### src/rtl/alu_result_stage.sv
// Result stage behind the ALU function units: a 2-entry FIFO of {result, flags, dest, setflags}
// handed to writeback over valid/ready, committing Z/N/C/V into the architectural flag register on pop.
module alu_result_stage #(
    parameter int WIDTH  = 16,
    parameter int DEST_W = 3
) (
    input  logic              clk,
    input  logic              rst_n,
    input  logic              in_valid,
    output logic              in_ready,
    input  logic [WIDTH-1:0]  in_result,
    input  logic              in_z,
    input  logic              in_n,
    input  logic              in_c,
    input  logic              in_v,
    input  logic [DEST_W-1:0] in_dest,
    input  logic              in_setflags,
    output logic              out_valid,
    input  logic              out_ready,
    output logic [WIDTH-1:0]  out_result,
    output logic [DEST_W-1:0] out_dest,
    input  logic              flags_wr_en,
    input  logic [3:0]        flags_wr_data,
    output logic [3:0]        flags,
    output logic [1:0]        occupancy
);

    typedef struct packed {
        logic [WIDTH-1:0]  result;
        logic [3:0]        zncv;
        logic [DEST_W-1:0] dest;
        logic              setflags;
    } entry_t;

    entry_t            slot_q [2];
    entry_t            slot_d [2];
    logic              wr_ptr_q, wr_ptr_d;
    logic              rd_ptr_q, rd_ptr_d;
    logic [1:0]        occ_q, occ_d;
    logic              in_ready_q, in_ready_d;
    logic              out_valid_q, out_valid_d;
    logic [WIDTH-1:0]  out_result_q, out_result_d;
    logic [DEST_W-1:0] out_dest_q, out_dest_d;
    logic [3:0]        flags_q, flags_d;

    logic              push_s;
    logic              pop_s;
    entry_t            in_entry_s;
    entry_t            head_s;
    entry_t            next_head_s;

    // Next-state logic: FIFO bookkeeping, head presentation and flag commit.
    always_comb begin
        push_s      = in_valid & in_ready_q;
        pop_s       = out_valid_q & out_ready;
        in_entry_s  = '{result: in_result, zncv: {in_z, in_n, in_c, in_v},
                        dest: in_dest, setflags: in_setflags};
        head_s      = slot_q[rd_ptr_q];
        slot_d      = slot_q;
        wr_ptr_d    = wr_ptr_q;
        rd_ptr_d    = rd_ptr_q;
        occ_d       = occ_q;
        flags_d     = flags_q;

        if (push_s) begin
            slot_d[wr_ptr_q] = in_entry_s;
            wr_ptr_d         = wr_ptr_q ^ 1'b1;
        end else begin
            wr_ptr_d = wr_ptr_q;
        end

        if (pop_s) begin
            rd_ptr_d = rd_ptr_q ^ 1'b1;
        end else begin
            rd_ptr_d = rd_ptr_q;
        end

        case ({push_s, pop_s})
            2'b10:   occ_d = occ_q + 2'd1;
            2'b01:   occ_d = occ_q - 2'd1;
            default: occ_d = occ_q;
        endcase

        // slot_d already holds a same-cycle push, so a fresh entry landing in an emptied stage shows up here.
        next_head_s = slot_d[rd_ptr_d];
        if (occ_d != 2'd0) begin
            out_result_d = next_head_s.result;
            out_dest_d   = next_head_s.dest;
        end else begin
            out_result_d = out_result_q;
            out_dest_d   = out_dest_q;
        end

        if (flags_wr_en) begin
            flags_d = flags_wr_data;
        end else if (pop_s && head_s.setflags) begin
            flags_d = head_s.zncv;
        end else begin
            flags_d = flags_q;
        end

        in_ready_d  = (occ_d != 2'd2);
        out_valid_d = (occ_d != 2'd0);
    end

    // State registers; reset discards any in-flight entries.
    always_ff @(posedge clk or negedge rst_n) begin
        if (!rst_n) begin
            slot_q[0]    <= '0;
            slot_q[1]    <= '0;
            wr_ptr_q     <= 1'b0;
            rd_ptr_q     <= 1'b0;
            occ_q        <= 2'd0;
            in_ready_q   <= 1'b1;
            out_valid_q  <= 1'b0;
            out_result_q <= '0;
            out_dest_q   <= '0;
            flags_q      <= 4'b0000;
        end else begin
            slot_q[0]    <= slot_d[0];
            slot_q[1]    <= slot_d[1];
            wr_ptr_q     <= wr_ptr_d;
            rd_ptr_q     <= rd_ptr_d;
            occ_q        <= occ_d;
            in_ready_q   <= in_ready_d;
            out_valid_q  <= out_valid_d;
            out_result_q <= out_result_d;
            out_dest_q   <= out_dest_d;
            flags_q      <= flags_d;
        end
    end

    assign in_ready   = in_ready_q;
    assign out_valid  = out_valid_q;
    assign out_result = out_result_q;
    assign out_dest   = out_dest_q;
    assign flags      = flags_q;
    assign occupancy  = occ_q;

endmodule

### config.mk
export PLATFORM = ihp-sg13g2
export DESIGN_NAME = alu_result_stage
export DESIGN_NICKNAME = d
export VERILOG_FILES = /design/src/rtl/alu_result_stage.sv
export SDC_FILE = /design/constraint.sdc
export NUM_CORES = 1
export LEC_CHECK = 0
export BUFFER_PORTS_ARGS = -buffer_cell sg13g2_buf_4
export CAP_MARGIN = 20
export CORE_ASPECT_RATIO = 0.6
export CORE_MARGIN = 20
export CORE_UTILIZATION = 30
export CTS_CLUSTER_DIAMETER = 150
export DETAILED_ROUTE_END_ITERATION = 12
export PLACE_DENSITY = 0.56
export SLEW_MARGIN = 5
export SYNTH_ARGS = -nofsm -noshare
export SYNTH_HDL_FRONTEND = slang
export SYNTH_SLANG_ARGS = --single-unit
### constraint.sdc
create_clock -name clk -period 1.8 [get_ports clk]
set_clock_uncertainty 0.15 [all_clocks]
set_input_delay 0 -clock clk [delete_from_list [all_inputs] [get_ports clk]]
set_output_delay 0 -clock clk [all_outputs]
set_load 0.005 [all_outputs]
### ihp-sg13g2_excerpts/config.mk
# Some lines of ihp-sg13g2/config.mk
# A value set with ?= is a default, which the design's own settings replace.
export DONT_USE_CELLS += \
sg13g2_lgcp_1 \
sg13g2_sighold \
sg13g2_slgcp_1 \
sg13g2_dfrbp_2
export IO_PLACER_V ?= Metal2
export IO_PLACER_H ?= Metal3
export CORE_MARGIN ?= 17.5
export PLACE_DENSITY ?= 0.65
export MIN_ROUTING_LAYER    ?= Metal2
export MAX_ROUTING_LAYER    ?= Metal5
### ihp-sg13g2_excerpts/tech.lef
# Some lines of ihp-sg13g2/lef/sg13g2_tech.lef
LAYER Metal1
  TYPE ROUTING ;
  DIRECTION HORIZONTAL ;
  PITCH 0.42 ;
  WIDTH 0.16 ;
END Metal1
LAYER Metal2
  TYPE ROUTING ;
  DIRECTION VERTICAL ;
  PITCH 0.48 ;
  WIDTH 0.20 ;
END Metal2
LAYER Metal3
  TYPE ROUTING ;
  DIRECTION HORIZONTAL ;
  PITCH 0.42 ;
  WIDTH 0.20 ;
END Metal3
LAYER Metal4
  TYPE ROUTING ;
  DIRECTION VERTICAL ;
  PITCH 0.48 ;
  WIDTH 0.20 ;
END Metal4
LAYER Metal5
  TYPE ROUTING ;
  DIRECTION HORIZONTAL ;
  PITCH 0.42 ;
  WIDTH 0.20 ;
END Metal5
# Some lines of ihp-sg13g2/lef/sg13g2_stdcell.lef
SITE CoreSite
  CLASS CORE ;
  SIZE 0.48 BY 3.78 ;
END CoreSite
### ihp-sg13g2_excerpts/setRC.tcl
# Some lines of ihp-sg13g2/setRC.tcl
# kohm/um and pF/um, for estimates until the routed wires are extracted.
set_layer_rc -layer Metal2 -resistance 2.53519E-03 -capacitance 1.69121E-04
set_layer_rc -layer Metal3 -resistance 1.54329E-03 -capacitance 1.82832E-04
set_layer_rc -layer Metal4 -resistance 6.31424E-04 -capacitance 1.66454E-04
set_layer_rc -layer Metal5 -resistance 6.84051E-04 -capacitance 8.57431E-05
set_wire_rc -signal -resistance 2.07259E-03 -capacitance 1.73072E-04
set_wire_rc -clock -resistance 2.48603E-03 -capacitance 1.44812E-04
### ihp-sg13g2_excerpts/cells.lib
/* An excerpt, not the whole library; the values are those that the flow read. It holds, for a
   selection of cell families, the type with the most instances after synthesis of run 1. It also
   covers part of the worst setup path after synthesis of run 1. Delay tables are given for some
   arcs of that path, cut to the rows and columns near its slews and loads. Where several tables fit
   an arc's edges, the slowest sets its delay; tables that set no delay on this path are left out.
   Further tables are examples, with their first few index points only. Everything else is left out.
   */
/* ihp-sg13g2/lib/sg13g2_stdcell_typ_1p20V_25C.lib */
library (sg13g2_stdcell_typ_1p20V_25C) {
  delay_model : table_lookup;
  capacitive_load_unit (1,pf);
  leakage_power_unit : "1pW";
  time_unit : "1ns";
  voltage_unit : "1V";
  input_threshold_pct_fall : 50;
  input_threshold_pct_rise : 50;
  nom_temperature : 25;
  nom_voltage : 1.2;
  output_threshold_pct_fall : 50;
  output_threshold_pct_rise : 50;
  slew_lower_threshold_pct_fall : 20;
  slew_lower_threshold_pct_rise : 20;
  slew_upper_threshold_pct_fall : 80;
  slew_upper_threshold_pct_rise : 80;
  operating_conditions (sg13g2_stdcell_typ_1p20V_25C) {
    process : 1;
    temperature : 25;
    voltage : 1.2;
  }
  lu_table_template (TIMING_DELAY_7x7ds1) {
    variable_1 : input_net_transition;
    variable_2 : total_output_net_capacitance;
  }
  power_lut_template (passive_POWER_7x1ds1) {
    variable_1 : input_transition_time;
  }
  cell (sg13g2_a21oi_1) {
    area : 9.072;
    cell_leakage_power : 114.477;
    pin (Y) {
      direction : "output";
      function : "!((A1*A2)+B1)";
      max_capacitance : 0.3;
    }
    pin (A1) {
      direction : "input";
      capacitance : 0.00301392;
    }
    pin (A2) {
      direction : "input";
      capacitance : 0.00304949;
    }
    pin (B1) {
      direction : "input";
      capacitance : 0.00287829;
    }
  }
  cell (sg13g2_and2_2) {
    area : 10.8864;
    pin (X) {
      direction : "output";
      function : "(A*B)";
      max_capacitance : 0.6;
      timing () {
        related_pin : "A";
        timing_sense : positive_unate;
        timing_type : combinational;
        cell_rise (TIMING_DELAY_7x7ds1) {
          index_1 ("0.0186, 0.0966");
          index_2 ("0.001, 0.0468, 0.078");
          values ( \
            "0.0820807, 0.159907, 0.203916", \
            "0.118442, 0.19711, 0.241118" \
          );
        }
      }
    }
    pin (A) {
      direction : "input";
      capacitance : 0.00253864;
    }
    pin (B) {
      direction : "input";
      capacitance : 0.00255322;
    }
  }
  cell (sg13g2_buf_8) {
    area : 23.5872;
    pin (X) {
      direction : "output";
      function : "A";
      max_capacitance : 2.4;
      timing () {
        related_pin : "A";
        timing_sense : positive_unate;
        timing_type : combinational;
        cell_rise (TIMING_DELAY_7x7ds1) {
          index_1 ("0.0186, 0.0966");
          index_2 ("0.001, 0.1872, 0.312");
          values ( \
            "0.0558704, 0.128711, 0.172578", \
            "0.0936785, 0.167695, 0.211413" \
          );
        }
        cell_fall (TIMING_DELAY_7x7ds1) {
          index_1 ("0.0186, 0.0966");
          index_2 ("0.001, 0.1872");
          values ( \
            "0.0630408, 0.128584", \
            "0.100198, 0.166951" \
          );
        }
      }
    }
    pin (A) {
      direction : "input";
      capacitance : 0.00856578;
    }
  }
  cell (sg13g2_dfrbpq_1) {
    area : 48.9888;
    cell_leakage_power : 510.516;
    pin (Q) {
      direction : "output";
      function : "IQ";
      max_capacitance : 0.3;
      timing () {
        related_pin : "CLK";
        timing_sense : non_unate;
        timing_type : rising_edge;
        cell_rise (TIMING_DELAY_7x7ds1) {
          index_1 ("0.0186, 0.0966");
          index_2 ("0.001, 0.0234");
          values ( \
            "0.156312, 0.221556", \
            "0.193883, 0.259702" \
          );
        }
      }
    }
    pin (CLK) {
      direction : "input";
      capacitance : 0.00276968;
      internal_power () {
        rise_power (passive_POWER_7x1ds1) {
          index_1 ("0.0186, 0.0966, 0.174");
          values ( \
            "0.0110468, 0.0106605, 0.0106869" \
          );
        }
      }
    }
    pin (D) {
      direction : "input";
      capacitance : 0.00141962;
    }
    pin (RESET_B) {
      direction : "input";
      capacitance : 0.00508666;
    }
    ff (IQ,IQN) {
      clear : "RESET_B'";
      clocked_on : "CLK";
      next_state : "D";
    }
  }
  cell (sg13g2_inv_4) {
    area : 10.8864;
    pin (Y) {
      direction : "output";
      function : "!(A)";
      max_capacitance : 1.2;
      timing () {
        related_pin : "A";
        timing_sense : negative_unate;
        timing_type : combinational;
        cell_fall (TIMING_DELAY_7x7ds1) {
          index_1 ("0.0966, 0.174, 0.3294, 0.6408");
          index_2 ("0.001, 0.0936");
          values ( \
            "0.0319803, 0.117677", \
            "0.0399339, 0.151627", \
            "0.0498548, 0.202455", \
            "0.0632911, 0.277363" \
          );
        }
      }
    }
    pin (A) {
      direction : "input";
      capacitance : 0.0112211;
    }
  }
  cell (sg13g2_mux2_1) {
    area : 18.144;
    cell_leakage_power : 246.339;
    pin (X) {
      direction : "output";
      function : "(!S*A0)+(S*A1)";
      max_capacitance : 0.3;
      timing () {
        related_pin : "S";
        timing_sense : positive_unate;
        timing_type : combinational;
        when : "(!A0 * A1)";
        cell_fall (TIMING_DELAY_7x7ds1) {
          index_1 ("0.0186, 0.0966");
          index_2 ("0.001, 0.0234");
          values ( \
            "0.108231, 0.174103", \
            "0.13872, 0.20482" \
          );
        }
      }
    }
    pin (A0) {
      direction : "input";
      capacitance : 0.00278055;
    }
    pin (A1) {
      direction : "input";
      capacitance : 0.00288461;
    }
    pin (S) {
      direction : "input";
      capacitance : 0.00505031;
    }
  }
  cell (sg13g2_xnor2_1) {
    area : 14.5152;
    pin (Y) {
      direction : "output";
      function : "!(A^B)";
      max_capacitance : 0.3;
      timing () {
        related_pin : "B";
        timing_sense : non_unate;
        timing_type : combinational;
        cell_rise (TIMING_DELAY_7x7ds1) {
          index_1 ("0.0186, 0.0966, 0.174");
          index_2 ("0.001, 0.0234, 0.039");
          values ( \
            "0.04714, 0.18021, 0.270233", \
            "0.0754391, 0.216223, 0.306536", \
            "0.0931871, 0.250497, 0.341779" \
          );
        }
      }
    }
    pin (A) {
      direction : "input";
      capacitance : 0.00562179;
    }
    pin (B) {
      direction : "input";
      capacitance : 0.00508831;
    }
  }
}
* Word-level counts from Yosys, hierarchy flattened
Index checks and enable logic that the tools add are counted.
** Word-level totals
- Register bits :: 77
- Output and inout port bits :: 27
- Input bits :: 33
- Word-level logic and storage cells :: 50
** Cells by class
- $add $sub $neg :: 2
- Bitwise logic cells :: 7
- Muxes and demuxes :: 14
- Equality and inequality tests :: 3
- Magnitude comparators :: 4
- Reduce and logical (&&, ||, !) cells :: 4
** Operators by type and width (count)
- $mux 24 :: 4
- $bwmux 48 :: 1
- $mux 48 :: 1
- $demux 24 s1 :: 1
- $mux 8 :: 3
- $mux 4 :: 2
- $ge 2x2->1 const B :: 3
- $not 1->2 :: 3
- $pmux 2 s2 :: 1
- $reduce_bool 2->1 :: 2
- $add 2x1->2 const B :: 1
- $and 1x1->1 :: 2
- $eq 2x1->1 const B :: 1
- $eq 2x2->1 const B :: 1
- $logic_and 1x1->1 :: 2
- $lt 2x1->1 const B :: 1
- $ne 2x2->1 const B :: 1
- $not 1->1 :: 2
- $sub 2x1->2 const B :: 1
- $mux 1 :: 1

* Longest topological paths before layout
Gate-level depths: netlist of run 1.
- Depth in word-level cells :: 10
- Gate-level depth with buffers :: 7
- Gate-level depth less buffers :: 5

* Worst setup path before layout of run 1
OpenSTA, ideal clock, no wires.
- Path type :: flip-flop to flip-flop
- From :: reg out_valid_q, in the netlist out_valid
- To :: reg out_result_q[10], in the netlist out_result[10]
- Library setup time :: 0.122 ns
- Stages on the path, launching flop included :: 8
- Clock period less this slack :: 1.317 ns
- Buffers on the path :: 2
- Setup slack :: 0.483 ns
- Required time :: 1.528 ns
- Arrival :: 1.046 ns
- Path through :: dfrbpq_1 -> and2_2 -> buf_8 -> xnor2_1 -> inv_4 -> buf_8 -> mux2_1 -> mux2_1
** On the way
- Longest elaborated chain between the ends :: 6
- Elaborated cells on any way between the ends :: 10
- Those cells by class :: 2 x eq/ne; 5 x mux; 2 x bitwise; 1 x reduce/logical
** RTL lines
- start, declared :: line 41 : logic out_valid_q, out_valid_d;
- start signal, assigned :: line 126 : out_valid_q <= out_valid_d;
- $and 1x1->1 :: line 55 : pop_s = out_valid_q & out_ready;
- $mux 1 :: line 72 : if (pop_s) begin
- net rd_ptr_d :: line 38 : logic rd_ptr_q, rd_ptr_d;
- $not 1->2 (implied by the code) :: line 85 : next_head_s = slot_d[rd_ptr_d];
- $mux 24 (implied by the code) (3 in a row) :: line 85
- end signal, assigned :: line 127 : out_result_q <= out_result_d;
- end, declared :: line 42 : logic [WIDTH-1:0] out_result_q, out_result_d;
The timed path passes the listed nets, and every way through them passes these cells. The select of a mux whose other input is x is not followed.
A chain may end at the register's enable or synchronous reset.

* Worst setup path after layout of run 1
- From :: reg rd_ptr_q
- To :: reg flags_q[1], in the netlist flags[1]
** On the way
- Longest elaborated chain between the ends :: 6
- Elaborated cells on any way between the ends :: 8
- Those cells by class :: 5 x mux; 1 x bitwise; 2 x reduce/logical
** RTL lines
- start, declared :: line 38
- start signal, assigned :: line 123 : rd_ptr_q <= rd_ptr_d;
- $not 1->2 (implied by the code) * :: line 58 : head_s = slot_q[rd_ptr_q];
- $mux 8 (implied by the code) * (3 in a row) :: line 58
- $mux 4 / $logic_and 1x1->1 (equally long branches) :: line 96 : end else if (pop_s && head_s.setflags) begin
- $mux 4 / $reduce_bool 2->1 (equally long branches)
- end signal, assigned :: line 129 : flags_q <= flags_d;
- end, declared :: line 44 : logic [3:0] flags_q, flags_d;
Mark *: on every way between the ends. The rest lies on a longest branch, timed or not. The select of a mux whose other input is x is not followed.

* The excerpt's cells in the synthesized netlist of run 1
** Instances and area
- mux2_1 :: count 87, area of all instances 1578.5 µm²
- dfrbpq_1 :: count 77, area of all instances 3772.1 µm²
- a21oi_1 :: count 10, area of all instances 90.7 µm²
- xnor2_1 :: count 4, area of all instances 58.1 µm²
- buf_8 :: count 2, area of all instances 47.2 µm²
- and2_2 :: count 1, area of all instances 10.9 µm²
- inv_4 :: count 1, area of all instances 10.9 µm²
- types not in the excerpt (14) :: count 40, area of all instances 344.7 µm²
- total :: count 222, area of all instances 5913.1 µm²

* Worst setup path after synthesis of run 1, arc by arc
OpenSTA, ideal clock, no wires.
** Launch
- Path type :: flip-flop to flip-flop
- Clock arrival at the launching flip-flop :: 0.0000 ns
** Arc by arc
- dfrbpq_1 :: arc CLK -> Q, transitions rise -> rise, slew at the input 0.0000 ns, output load 0.0075 pF, arc delay 0.1664 ns
- and2_2 :: arc A -> X, transitions rise -> rise, slew at the input 0.0423 ns, output load 0.0087 pF, arc delay 0.1063 ns
- buf_8 :: arc A -> X, transitions rise -> rise, slew at the input 0.0374 ns, output load 0.0260 pF, arc delay 0.0748 ns
- xnor2_1 :: arc B -> Y, transitions rise -> rise, slew at the input 0.0273 ns, output load 0.0369 pF, arc delay 0.2622 ns
- inv_4 :: arc A -> Y, transitions rise -> fall, slew at the input 0.3285 ns, output load 0.0334 pF, arc delay 0.1032 ns
- buf_8 :: arc A -> X, transitions fall -> fall, slew at the input 0.0789 ns, output load 0.0465 pF, arc delay 0.1080 ns
- mux2_1 :: arc S -> X, transitions fall -> fall, slew at the input 0.0346 ns, output load 0.0027 pF, arc delay 0.1196 ns
- mux2_1 :: arc A0 -> X, transitions fall -> fall, slew at the input 0.0349 ns, output load 0.0014 pF, arc delay 0.1052 ns
** At the end point
- Arrival :: 1.0456 ns
- Required time :: 1.5282 ns
- Setup slack :: 0.4826 ns

==> impl_metrics.toml, run 1 <==
[critical_path]
cp.arrival_ns = 1.68
critPathLaunch = "rd_ptr_q"
cp-start-kind = "flip-flop"
worstPathRequired_ns = 1.82
max_stage_delay_ns = 0.39
crit_chain = "buf_4 -> nand2b_1 -> a21oi_1 -> a21oi_1 -> dlygate4sd3_1 -> o21ai_1 -> dlygate4sd3_1"
path_max_fanout = 8
critical_path_class = "flip-flop to flip-flop"
cp-end-kind = "flip-flop"
rr_startpoint = "rd_ptr_q"
crit_slowest_cell = "dlygate4sd3_1"

[yosys]
synthCells = 222
synth_seq_cells = 77
synth-seq-area-share_pct = 63.79
yosys.cell_types.count = 21
synth.cell_area_sq_um = 5913
yosys_warnings = 1
syn_area_per_cell_sq_um = 26.64
syn-num-nets = 255

[min_path]
min_from = "in_setflags"
hold_class = "primary input to flip-flop"

[place]
dp_cells = 298
dpl.hpwl_microns = 8211
gp_congestion = 0.4985
port_buffers = 59
dp_slack_ns = 0.2357

[routing]
wirelength_microns = 10990
wl_metal2_microns = 5170
wl_per_cell_microns = 30.61
dr.pass1.iters = 4
drc = 0
dr.first_iter.drc_count = 57
ant_nets = 0
via_count = 2097
wl_metal4_microns = 26
dr_wl_metal3_microns = 5791
vias_per_cell = 5.841

[finish]
register_area_sq_um = 3772
synthToLayoutAreaGrowth_pct = 40.35
drive_above_1_share_pct = 23.96
finalNetCount = 391
multi_input_area_sq_um = 2001
insertedDiodeCount = 0
nFillCells = 1080
layout.cells.non_filler = 359

[pwr]
p_total_mw = 7.919
peakVddDrop_v = 0.006305
p_leak_nw = 761.4
powerDensity_nw_per_um2 = 954.2

[sta]
setup_viol = 0
layout_min_cycle_time_ns = 1.663
hold-worst-slack_ns = 0.1275
tightest_slew_ns = 0.3444
fin_ws_ns = 0.1369
drv_fanout = 1
period_share_pct = 92.40
clock.fmax_mhz = 601.3
rsz0062_at_grt = "false"
finalSetupTns_ns = 0
slew_headroom_pct = 86.26
slew_violations = 0
hold_viol = 0

[global_route]
grt_pass1_vias = 2476
grt_first_pass_wirelength_microns = 17040
grt_usage_pct = 4.769
grt_start_max_net_pins = 17
grt.overflow.total = 0
antenna_found_initial = 0

[clocking]
post-cts-setup-buffer-count = 0
cts_root_buffer = "buf_8"
clk_path_buf_depth = 2
cts_tree = "done"
cts.reportedPaths.clkPinSlew_ns = 0.03
clk_latency_ns = 0.30
clock-sinks = 77
numCtsBuffers = 17
cts.htree.levels = 4

[floorplanning]
pin_count = 60
dieWidth_microns = 221.2
die-area_sq_um = 32910
core_area_sq_um = 19150
tap_cells = 0
fp-row-count = 28
start_util_pct = 30.87
dieHeight_microns = 148.8

[outcome]
status = "finished, violations left"
violations = "fanout limit"

[job]
drv_cap = 0
## stage by stage
stage | utilization [%] | cell area (sq um)
6_report | 43.33 | 8299
3_3_place_gp | 35.80 | 6857
3_5_place_dp | 35.80 | 6857
2_1_floorplan | - | 5913
5_1_grt | 43.33 | 8299
4_1_cts | 43.29 | 8292
## sequential cells by signal, indices dropped and copies added, names as in the netlist
register / cells
flags: 4
in_ready: 1
occupancy: 2
out_dest: 3
out_result: 16
out_valid: 1
rd_ptr_q: 1
slot_q: 48
wr_ptr_q: 1
## where the power goes
part / total (mW) / internal, mW / switching (mW)
Clock: 1.88 / 1.33 / 0.543
Combinational: 2.25 / 1.49 / 0.761
Sequential: 3.79 / 3.54 / 0.255
## layout by cell type, fill, tap and decap left out, types with 2 or more instances in the layout
| master | count |
|---|---|
| dfrbpq_1 | 77 |
| nand2_1 | 9 |
| xnor2_1 | 4 |
| buf_2 | 5 |
| nor2_1 | 2 |
| buf_4 | 60 |
| o21ai_1 | 6 |
| inv_1 | 5 |
| nand2b_1 | 6 |
| mux2_1 | 87 |
| dlygate4sd3_1 | 41 |
| buf_1 | 21 |
| a21oi_1 | 10 |
| buf_16 | 16 |
## critical path, delay by kind of cell, from the launching register on
kind	cells	cell delay [ns]
compound gates	3	0.20
buf+inv	3	0.89
flops	1	0.20
simple gates	1	0.09
## cell families after synthesis
group,after synthesis,synth area share [%]
simple gates,23,3.283
mux,87,26.70
compound gates,17,2.638
flops,77,63.79
xor+xnor,5,1.227
buf+inv,13,2.363
## layer usage
metal | part of all wire [%] | GRT usage (%) | vias to the layer above
Metal1 | - | - | 1119
Metal5 | 0 | 0 | -
Metal4 | 0.24 | 0 | 0
Metal2 | 47 | 9.903 | 968
Metal3 | 53 | 9.200 | 10
## area by class of cell
type                       instances  share of cell area (%)
timing repair buffer             127                   20.94
clock inverter                     3                  0.1968
clock buffer                      17                   9.029
sequential                        77                   45.45
inverter                           3                  0.2624
multi-input combinational        132                   24.11
## path summary, 6_finish.rpt
kind / end / slack (ns) / depth (start not counted)
max: flags[1] / 0.14 / 7
min reg2reg: wr_ptr_q / 0.16 / 1
max in group asynchronous: out_result[1] / 0.85 / 4
min in group asynchronous: in_ready / 0.14 / 2
max reg2reg: flags[1] / 0.14 / 7
min: slot_q[24] / 0.13 / 3
## timing repair
action | CTS | global route
gates resized for setup | 0 | 2
setup endpoints to repair | 0 | 4
hold buffers | 41 | 0
hold endpoints to repair | 86 | 0
## cells in the mapped netlist
master    count  area, sq um
mux2_1       87         1579
dfrbpq_1     77         3772
a21oi_1      10        90.72
nand2_1       9        65.32
buf_2         7        63.50
nand2b_1      6        54.43
o21ai_1       6        54.43
xnor2_1       4        58.06
buf_8         2        47.17
inv_1         2        10.89
nor2_1        2        14.52
a22oi_1       1        10.85
and2_2        1        10.89
buf_1         1        7.258
inv_4         1        10.89
nand2_2       1        10.89
nand3_1       1        9.072
nor2_2        1        10.89
nor2b_1       1        9.072
nor3_1        1        9.072
xor2_1        1        14.52
(Power assumes the default switching activity.)
==> inputs of run 2 (changes only) <==
--- a/config.mk
+++ b/config.mk
@@ -5,6 +5,7 @@
 export SDC_FILE = /design/constraint.sdc
 export NUM_CORES = 1
 export LEC_CHECK = 0
+export ABC_AREA = 1
 export BUFFER_PORTS_ARGS = -buffer_cell sg13g2_buf_4
 export CAP_MARGIN = 20
 export CORE_ASPECT_RATIO = 0.6
@@ -12,7 +13,7 @@
 export CORE_UTILIZATION = 30
 export CTS_CLUSTER_DIAMETER = 150
 export DETAILED_ROUTE_END_ITERATION = 12
-export PLACE_DENSITY = 0.56
+export PLACE_DENSITY = 0.55
 export SLEW_MARGIN = 5
 export SYNTH_ARGS = -nofsm -noshare
 export SYNTH_HDL_FRONTEND = slang
==> run 2 against run 1 <==
  * The run still ends with fanout limit unresolved
  * Clock-buffer cell count is the same
  * Sequential power down 3%
  * Routed wire length grew 14%
  * Hold slack got worse by 0.11 ns
  * Critical path depth grew 2
  * Via count rose by 35%
  * Register-to-register slack improved by 0.17 ns
  * Synthesized cell count up 76%
  * Power decreased by 3.9%
  * Critical path type unchanged
  * Critical endpoint is now out_result[15]
==> impl_metrics.toml, run 2 <==
[yosys]
synthCells = 390
ys_top_cells_by_count = "nand2_1, dfrbpq_1, o21ai_1"
synth.area.top_cells = "dfrbpq_1, nand2_1, o21ai_1, nand3_1, inv_1"
synth-seq-area-share_pct = 60.54
yosys_warnings = 1
synth_area_leader_cell = "dfrbpq_1"
synth_seq_cells = 77
synth.most_common_cell = "nand2_1"
yosysTopAreaCellShare_pct = 60.54
synth_ff_type = "dfrbpq_1"
yosys.cell_types.count = 15
synth.cell_area_sq_um = 6231
syn_area_per_cell_sq_um = 15.98
syn-num-nets = 423

[place]
port_buffers = 59
dpl.hpwl_microns = 9956
gp_congestion = 0.5006

[pwr]
p_leak_nw = 770.9
combPwrFrac_pct = 27.3
powerDensity_nw_per_um2 = 894.9
seq_power_share_pct = 48.1
p_total_mw = 7.609
peakVddDrop_v = 0.01208
intPower_mw = 5.662
clkPwrFrac_pct = 24.7
switching_power_mw = 1.947
swShare_pct = 25.58

[critical_path]
max_stage_delay_ns = 0.23
rr_startpoint = "out_valid"
critical_path.top_delay_family = "buffers and inverters"
path_max_fanout = 8
cp.arrival_ns = 1.51
crit_slowest_cell = "xnor2_1"
crit_chain = "nand2_2 -> inv_1 -> nand2_1 -> nand2_1 -> xnor2_1 -> buf_2 -> buf_1 -> nand3_1 -> nand2_1"
crit_buf_inv = 3
reg2reg_slack_ns = 0.31
worstPathRequired_ns = 1.81
r2r_end = "out_result[15]"
cp-start-kind = "flip-flop"
critPathMostFrequentCell = "nand2_1"
critical_path_class = "flip-flop to flip-flop"
cp-end-kind = "flip-flop"
r2r_cells = 9

[min_path]
min_from = "flags_wr_en"
min_to = "flags[1]"
hold_class = "primary input to flip-flop"
whs_path_depth = 5

[floorplanning]
die-area_sq_um = 34280
fp-row-count = 28
start_util_pct = 31.69
dieWidth_microns = 226.1
core_area_sq_um = 19660
tap_cells = 0
dieHeight_microns = 151.6
pin_count = 60

[sta]
hold-worst-slack_ns = 0.01665
slew_headroom_pct = 85.64
layout_min_cycle_time_ns = 1.493
period_share_pct = 82.96
finalSetupTns_ns = 0
hold_viol = 0
clock.fmax_mhz = 669.7
tightest_slew_ns = 0.3601
rsz0062_at_grt = "false"
drv_fanout = 1
slew_violations = 0
setup_viol = 0

[clocking]
cts_root_buffer = "buf_8"
clock-sinks = 77
cts_tree = "done"
numCtsBuffers = 17
clk_path_buf_depth = 2
cts.htree.levels = 4
cts.reportedPaths.clkPinSlew_ns = 0.03
clk_latency_ns = 0.30
post-cts-setup-buffer-count = 0

[finish]
largest-register = "slot_q"
finalNetCount = 557
final_common_cell = "nand2_1"
layout_common_cells = "nand2_1, dfrbpq_1, buf_4"
synthToLayoutAreaGrowth_pct = 36.46
drive_above_1_share_pct = 15.62
largest_reg_flops = 48
insertedDiodeCount = 0

[outcome]
violations = "fanout limit"
status = "finished, violations left"

[global_route]
grt_pass1_vias = 3173
grt_start_max_net_pins = 17
grt_usage_pct = 4.993
grt.overflow.total = 0
antenna_found_initial = 0
grt_first_pass_wirelength_microns = 19690

[routing]
wl_metal4_microns = 136
wirelength_microns = 12500
wl_metal2_microns = 5752
via_count = 2836
drc = 0
vias_per_cell = 5.402
dr.first_iter.drc_count = 108
dr_wl_metal3_microns = 6610
wl_per_cell_microns = 23.81
dr.pass1.iters = 4
ant_nets = 0

[job]
drv_cap = 0
-- run 2: changes by cell type in the layout (fill, tap and decap cells not counted), sizes merged, moves of 2 or more --
cell	change
dlygate4sd3	-8
a21oi	-6
nor2	+4
nand3	+19
o21ai	+52
mux2	-87
xnor2	-2
nand2	+150
inv	+30
buf	+19
-- run 2: power by group through the flow --
stage | logic [mW] | clock network [mW] | registers (mW)
6_report | 2.07 | 1.88 | 3.66
5_1_grt | 2.38 | 1.97 | 3.71
4_1_cts | 2.11 | 1.91 | 3.67
3_5_place_dp | 2.03 | 0 | 3.69
3_3_place_gp | 2.00 | 0 | 3.68
2_1_floorplan | 1.26 | 0 | 3.61
-- run 2: worst register-to-register path: cells and delay by family, from the launching register on --
family | cells | stage delay, ns
buffers and inverters | 3 | 0.41
xor gates and xnor gates | 1 | 0.23
and+or+nand+nor | 5 | 0.37
DFF | 1 | 0.19
-- run 2: cells by family after synthesis --
| family | share of synthesized area [%] |
|---|---|
| compound gates | 9.027 |
| xor+xnor | 0.4659 |
| simple gates | 23.41 |
| flops | 60.54 |
| buf+inv | 6.552 |
-- run 2: final cells by class --
class | instances | area [sq um]
Sequential cell | 77 | 3772
Clock inverter | 3 | 16.33
Clock buffer | 17 | 749.3
Fill cell | 1166 | 11160
Inverter | 33 | 181.4
Multi-Input combinational cell | 257 | 2050
Timing Repair Buffer | 138 | 1733
-- run 2: layer usage --
layer | track usage, % | up-vias | part of all wire [%]
Metal1 | - | 1557 | -
Metal2 | 10.36 | 1254 | 46
Metal3 | 9.629 | 23 | 53
Metal4 | 0 | 2 | 1.1
Metal5 | 0 | - | 0.0080
-- run 2: timing repair --
item	in CTS	in global routing
endpoints found under the hold margin	87	0
gates resized for setup	0	0
hold buffers	33	0
-- run 2: how the worst max path moves through the flow --
stage / from / to / slack, ns / cells after the start
2_1_floorplan: rd_ptr_q / out_result[5] / 0.72 / 9
3_3_place_gp: in_ready / out_result[1] / 0.30 / 9
3_5_place_dp: out_valid / out_result[4] / 0.31 / 9
4_1_cts: out_valid / out_result[15] / 0.28 / 9
5_1_grt: in_ready / out_result[2] / 0.12 / 9
6_report: out_valid / out_result[15] / 0.31 / 9
-- run 2: through the flow --
step	cell area (sq um)	setup slack [ns]	cells	utilization, %
6_report	8502	0.3067	525	43.24
5_1_grt	8502	0.1192	525	43.24
4_1_cts	8502	0.2806	525	43.24
3_5_place_dp	7198	0.3058	472	36.61
3_3_place_gp	7198	0.3002	472	36.61
2_1_floorplan	6231	0.7199	390	-
==> inputs of run 3 (changes only) <==
--- a/config.mk
+++ b/config.mk
@@ -13,7 +13,7 @@
 export CORE_UTILIZATION = 30
 export CTS_CLUSTER_DIAMETER = 150
 export DETAILED_ROUTE_END_ITERATION = 12
-export PLACE_DENSITY = 0.55
+export PLACE_DENSITY = 0.57
 export SLEW_MARGIN = 5
 export SYNTH_ARGS = -nofsm -noshare
 export SYNTH_HDL_FRONTEND = slang
==> constraint.sdc (replaced) <==
create_clock -name clk -period 1.3 [get_ports clk]
set_clock_uncertainty 0.15 [all_clocks]
set_input_delay 0 -clock clk [delete_from_list [all_inputs] [get_ports clk]]
set_output_delay 0 -clock clk [all_outputs]
set_load 0.005 [all_outputs]
==> run 3 against run 2 <==
  * The flow still finishes with violations (fanout limit)
  * Critical path depth increased by 1
  * Sequential power increased by 39%
  * Hold slack improved by 0.029 ns
  * Final area increased by 4.4%
  * Sequential share of layout area decreased by 1.8 points
  * Combinational power increased by 65%
  * Non-clock buffer count increased by 22
  * Via count increased by 1.8%
  * Routed wire length increased by 4.5%
  * Power increased by 46%
  * Largest cell class unchanged
==> impl_metrics.toml, run 3 (synthesis gave the netlist of run 2 again) <==
[outcome]
status = "finished, violations left"
violations = "fanout limit"

[floorplanning]
tap_cells = 0
core_area_sq_um = 19660
dieHeight_microns = 151.6
die-area_sq_um = 34280
dieWidth_microns = 226.1
start_util_pct = 31.69
fp-row-count = 28
pin_count = 60

[global_route]
antenna_found_initial = 0
grt_first_pass_wirelength_microns = 20710
grt_pass1_vias = 3220
grt_start_max_net_pins = 17
grt_usage_pct = 5.253
grt.overflow.total = 0

[sta]
layout_min_cycle_time_ns = 1.256
tightest_slew_ns = 0.2483
slew_violations = 0
slew_headroom_pct = 90.10
clock.fmax_mhz = 795.9
rsz0062_at_grt = "true"
setup_viol = 0
hold_viol = 0
drv_fanout = 1
period_share_pct = 96.65

[finish]
finalNetCount = 579
final_common_cell = "nand2_1"
largest-register = "slot_q"
layout_common_cells = "nand2_1, dfrbpq_1, buf_4"
multi_input_area_sq_um = 2072
drive_above_1_share_pct = 21.02
largest_reg_flops = 48
register_area_sq_um = 3776
final_util_pct = 45.16
insertedDiodeCount = 0
nFillCells = 1192
synthToLayoutAreaGrowth_pct = 42.52

[clocking]
cts_tree = "done"
cts.reportedPaths.clkPinSlew_ns = 0.03
cts_root_buffer = "buf_8"
numCtsBuffers = 17
clk_latency_ns = 0.30
clk_path_buf_depth = 2
cts.htree.levels = 4
clock-sinks = 77

[routing]
wl_per_cell_microns = 23.88
dr.pass1.iters = 4
ant_nets = 0
drc = 0
wirelength_microns = 13060
via_count = 2886
dr.first_iter.drc_count = 98
vias_per_cell = 5.276

[critical_path]
worstPathRequired_ns = 1.32
path_max_fanout = 4
cp.arrival_ns = 1.28
cp-start-kind = "flip-flop"
reg2reg_slack_ns = 0.04
critical_path_class = "flip-flop to flip-flop"
cp-end-kind = "flip-flop"

[pwr]
swShare_pct = 25.73
combPwrFrac_pct = 30.6
peakVddDrop_v = 0.02850
clkPwrFrac_pct = 23.6
seq_power_share_pct = 45.8
p_leak_nw = 741.5
p_total_mw = 11.12
intPower_mw = 8.259
powerDensity_nw_per_um2 = 1252
switching_power_mw = 2.861

[min_path]
hold_class = "primary input to flip-flop"

[place]
dpl.hpwl_microns = 10040
port_buffers = 59
gp_congestion = 0.5110

[job]
drv_cap = 0
[run 3: changes by cell type in the layout (fill, tap and decap cells not counted), sizes merged]
cell,before,now
dlygate4sd3,33,32
buf,122,145
[run 3: worst paths after layout]
| check | start | end | cells after the start |
|---|---|---|---|
| worst max register to register | in_ready | out_result[15] | 10 |
| min in group asynchronous | rst_n | out_result[1] | 2 |
| max in group asynchronous | rst_n | slot_q[21] | 4 |
| worst max-delay path | in_ready | out_result[15] | 10 |
| worst min-delay path | out_ready | rd_ptr_q | 5 |
| worst min register to register | slot_q[4] | slot_q[4] | 2 |
[run 3: power groups by stage]
stage | clock (mW) | combinational (mW) | sequential (mW)
3_5_place_dp | 0 | 2.92 | 5.12
6_report | 2.62 | 3.41 | 5.09
4_1_cts | 2.68 | 3.04 | 5.09
2_1_floorplan | 0 | 1.74 | 5.00
5_1_grt | 2.76 | 3.85 | 5.17
3_3_place_gp | 0 | 2.84 | 5.10
[run 3: metrics by stage]
stage	hold slack, ns	TNS (ns)	setup WS, ns	cells	instance area, sq um
after floorplan	-0.05299	0	0.2199	390	6231
after global placement	0.05102	0	0.02640	480	7314
after detailed placement	0.05532	-0.01480	-0.009441	480	7314
after CTS	0.06197	0	0.003396	532	8615
after global routing	0.07654	-0.2918	-0.03631	547	8880
final	0.04524	0	0.04351	547	8880
[run 3: cell type report]
| type | instances | share of cell area, % |
|---|---|---|
| clock inverter | 3 | 0.1839 |
| timing repair buffer | 160 | 23.44 |
| inverter | 33 | 2.084 |
| clock buffer | 17 | 8.439 |
| multi-input combinational | 257 | 23.33 |
| sequential | 77 | 42.52 |
[run 3: timing repair]
action	CTS	global route
cloned	0	0
setup endpoints to repair	10	20
gates resized for setup	4	31
hold endpoints to repair	86	0
pin swaps	0	16
hold buffers	32	0
setup buffers	0	15
[run 3: worst max-delay path, stage by stage (launching register included)]
cell and delay [ns]:
dfrbpq_2 0.19, inv_1 0.06, nand2_2 0.07, nand2_1 0.06, nand2_1 0.06, xnor2_1 0.10
buf_1 0.11, nand2_2 0.13, buf_2 0.12, nand2_1 0.03, nand2_1 0.05
[run 3: routing by layer]
metal | wire length, microns | track usage [%] | vias to the layer above
Metal5 | 0 | 0 | -
Metal4 | 139 | 0 | 0
Metal3 | 6384 | 9.480 | 28
Metal2 | 6536 | 11.74 | 1263
Metal1 | - | - | 1595
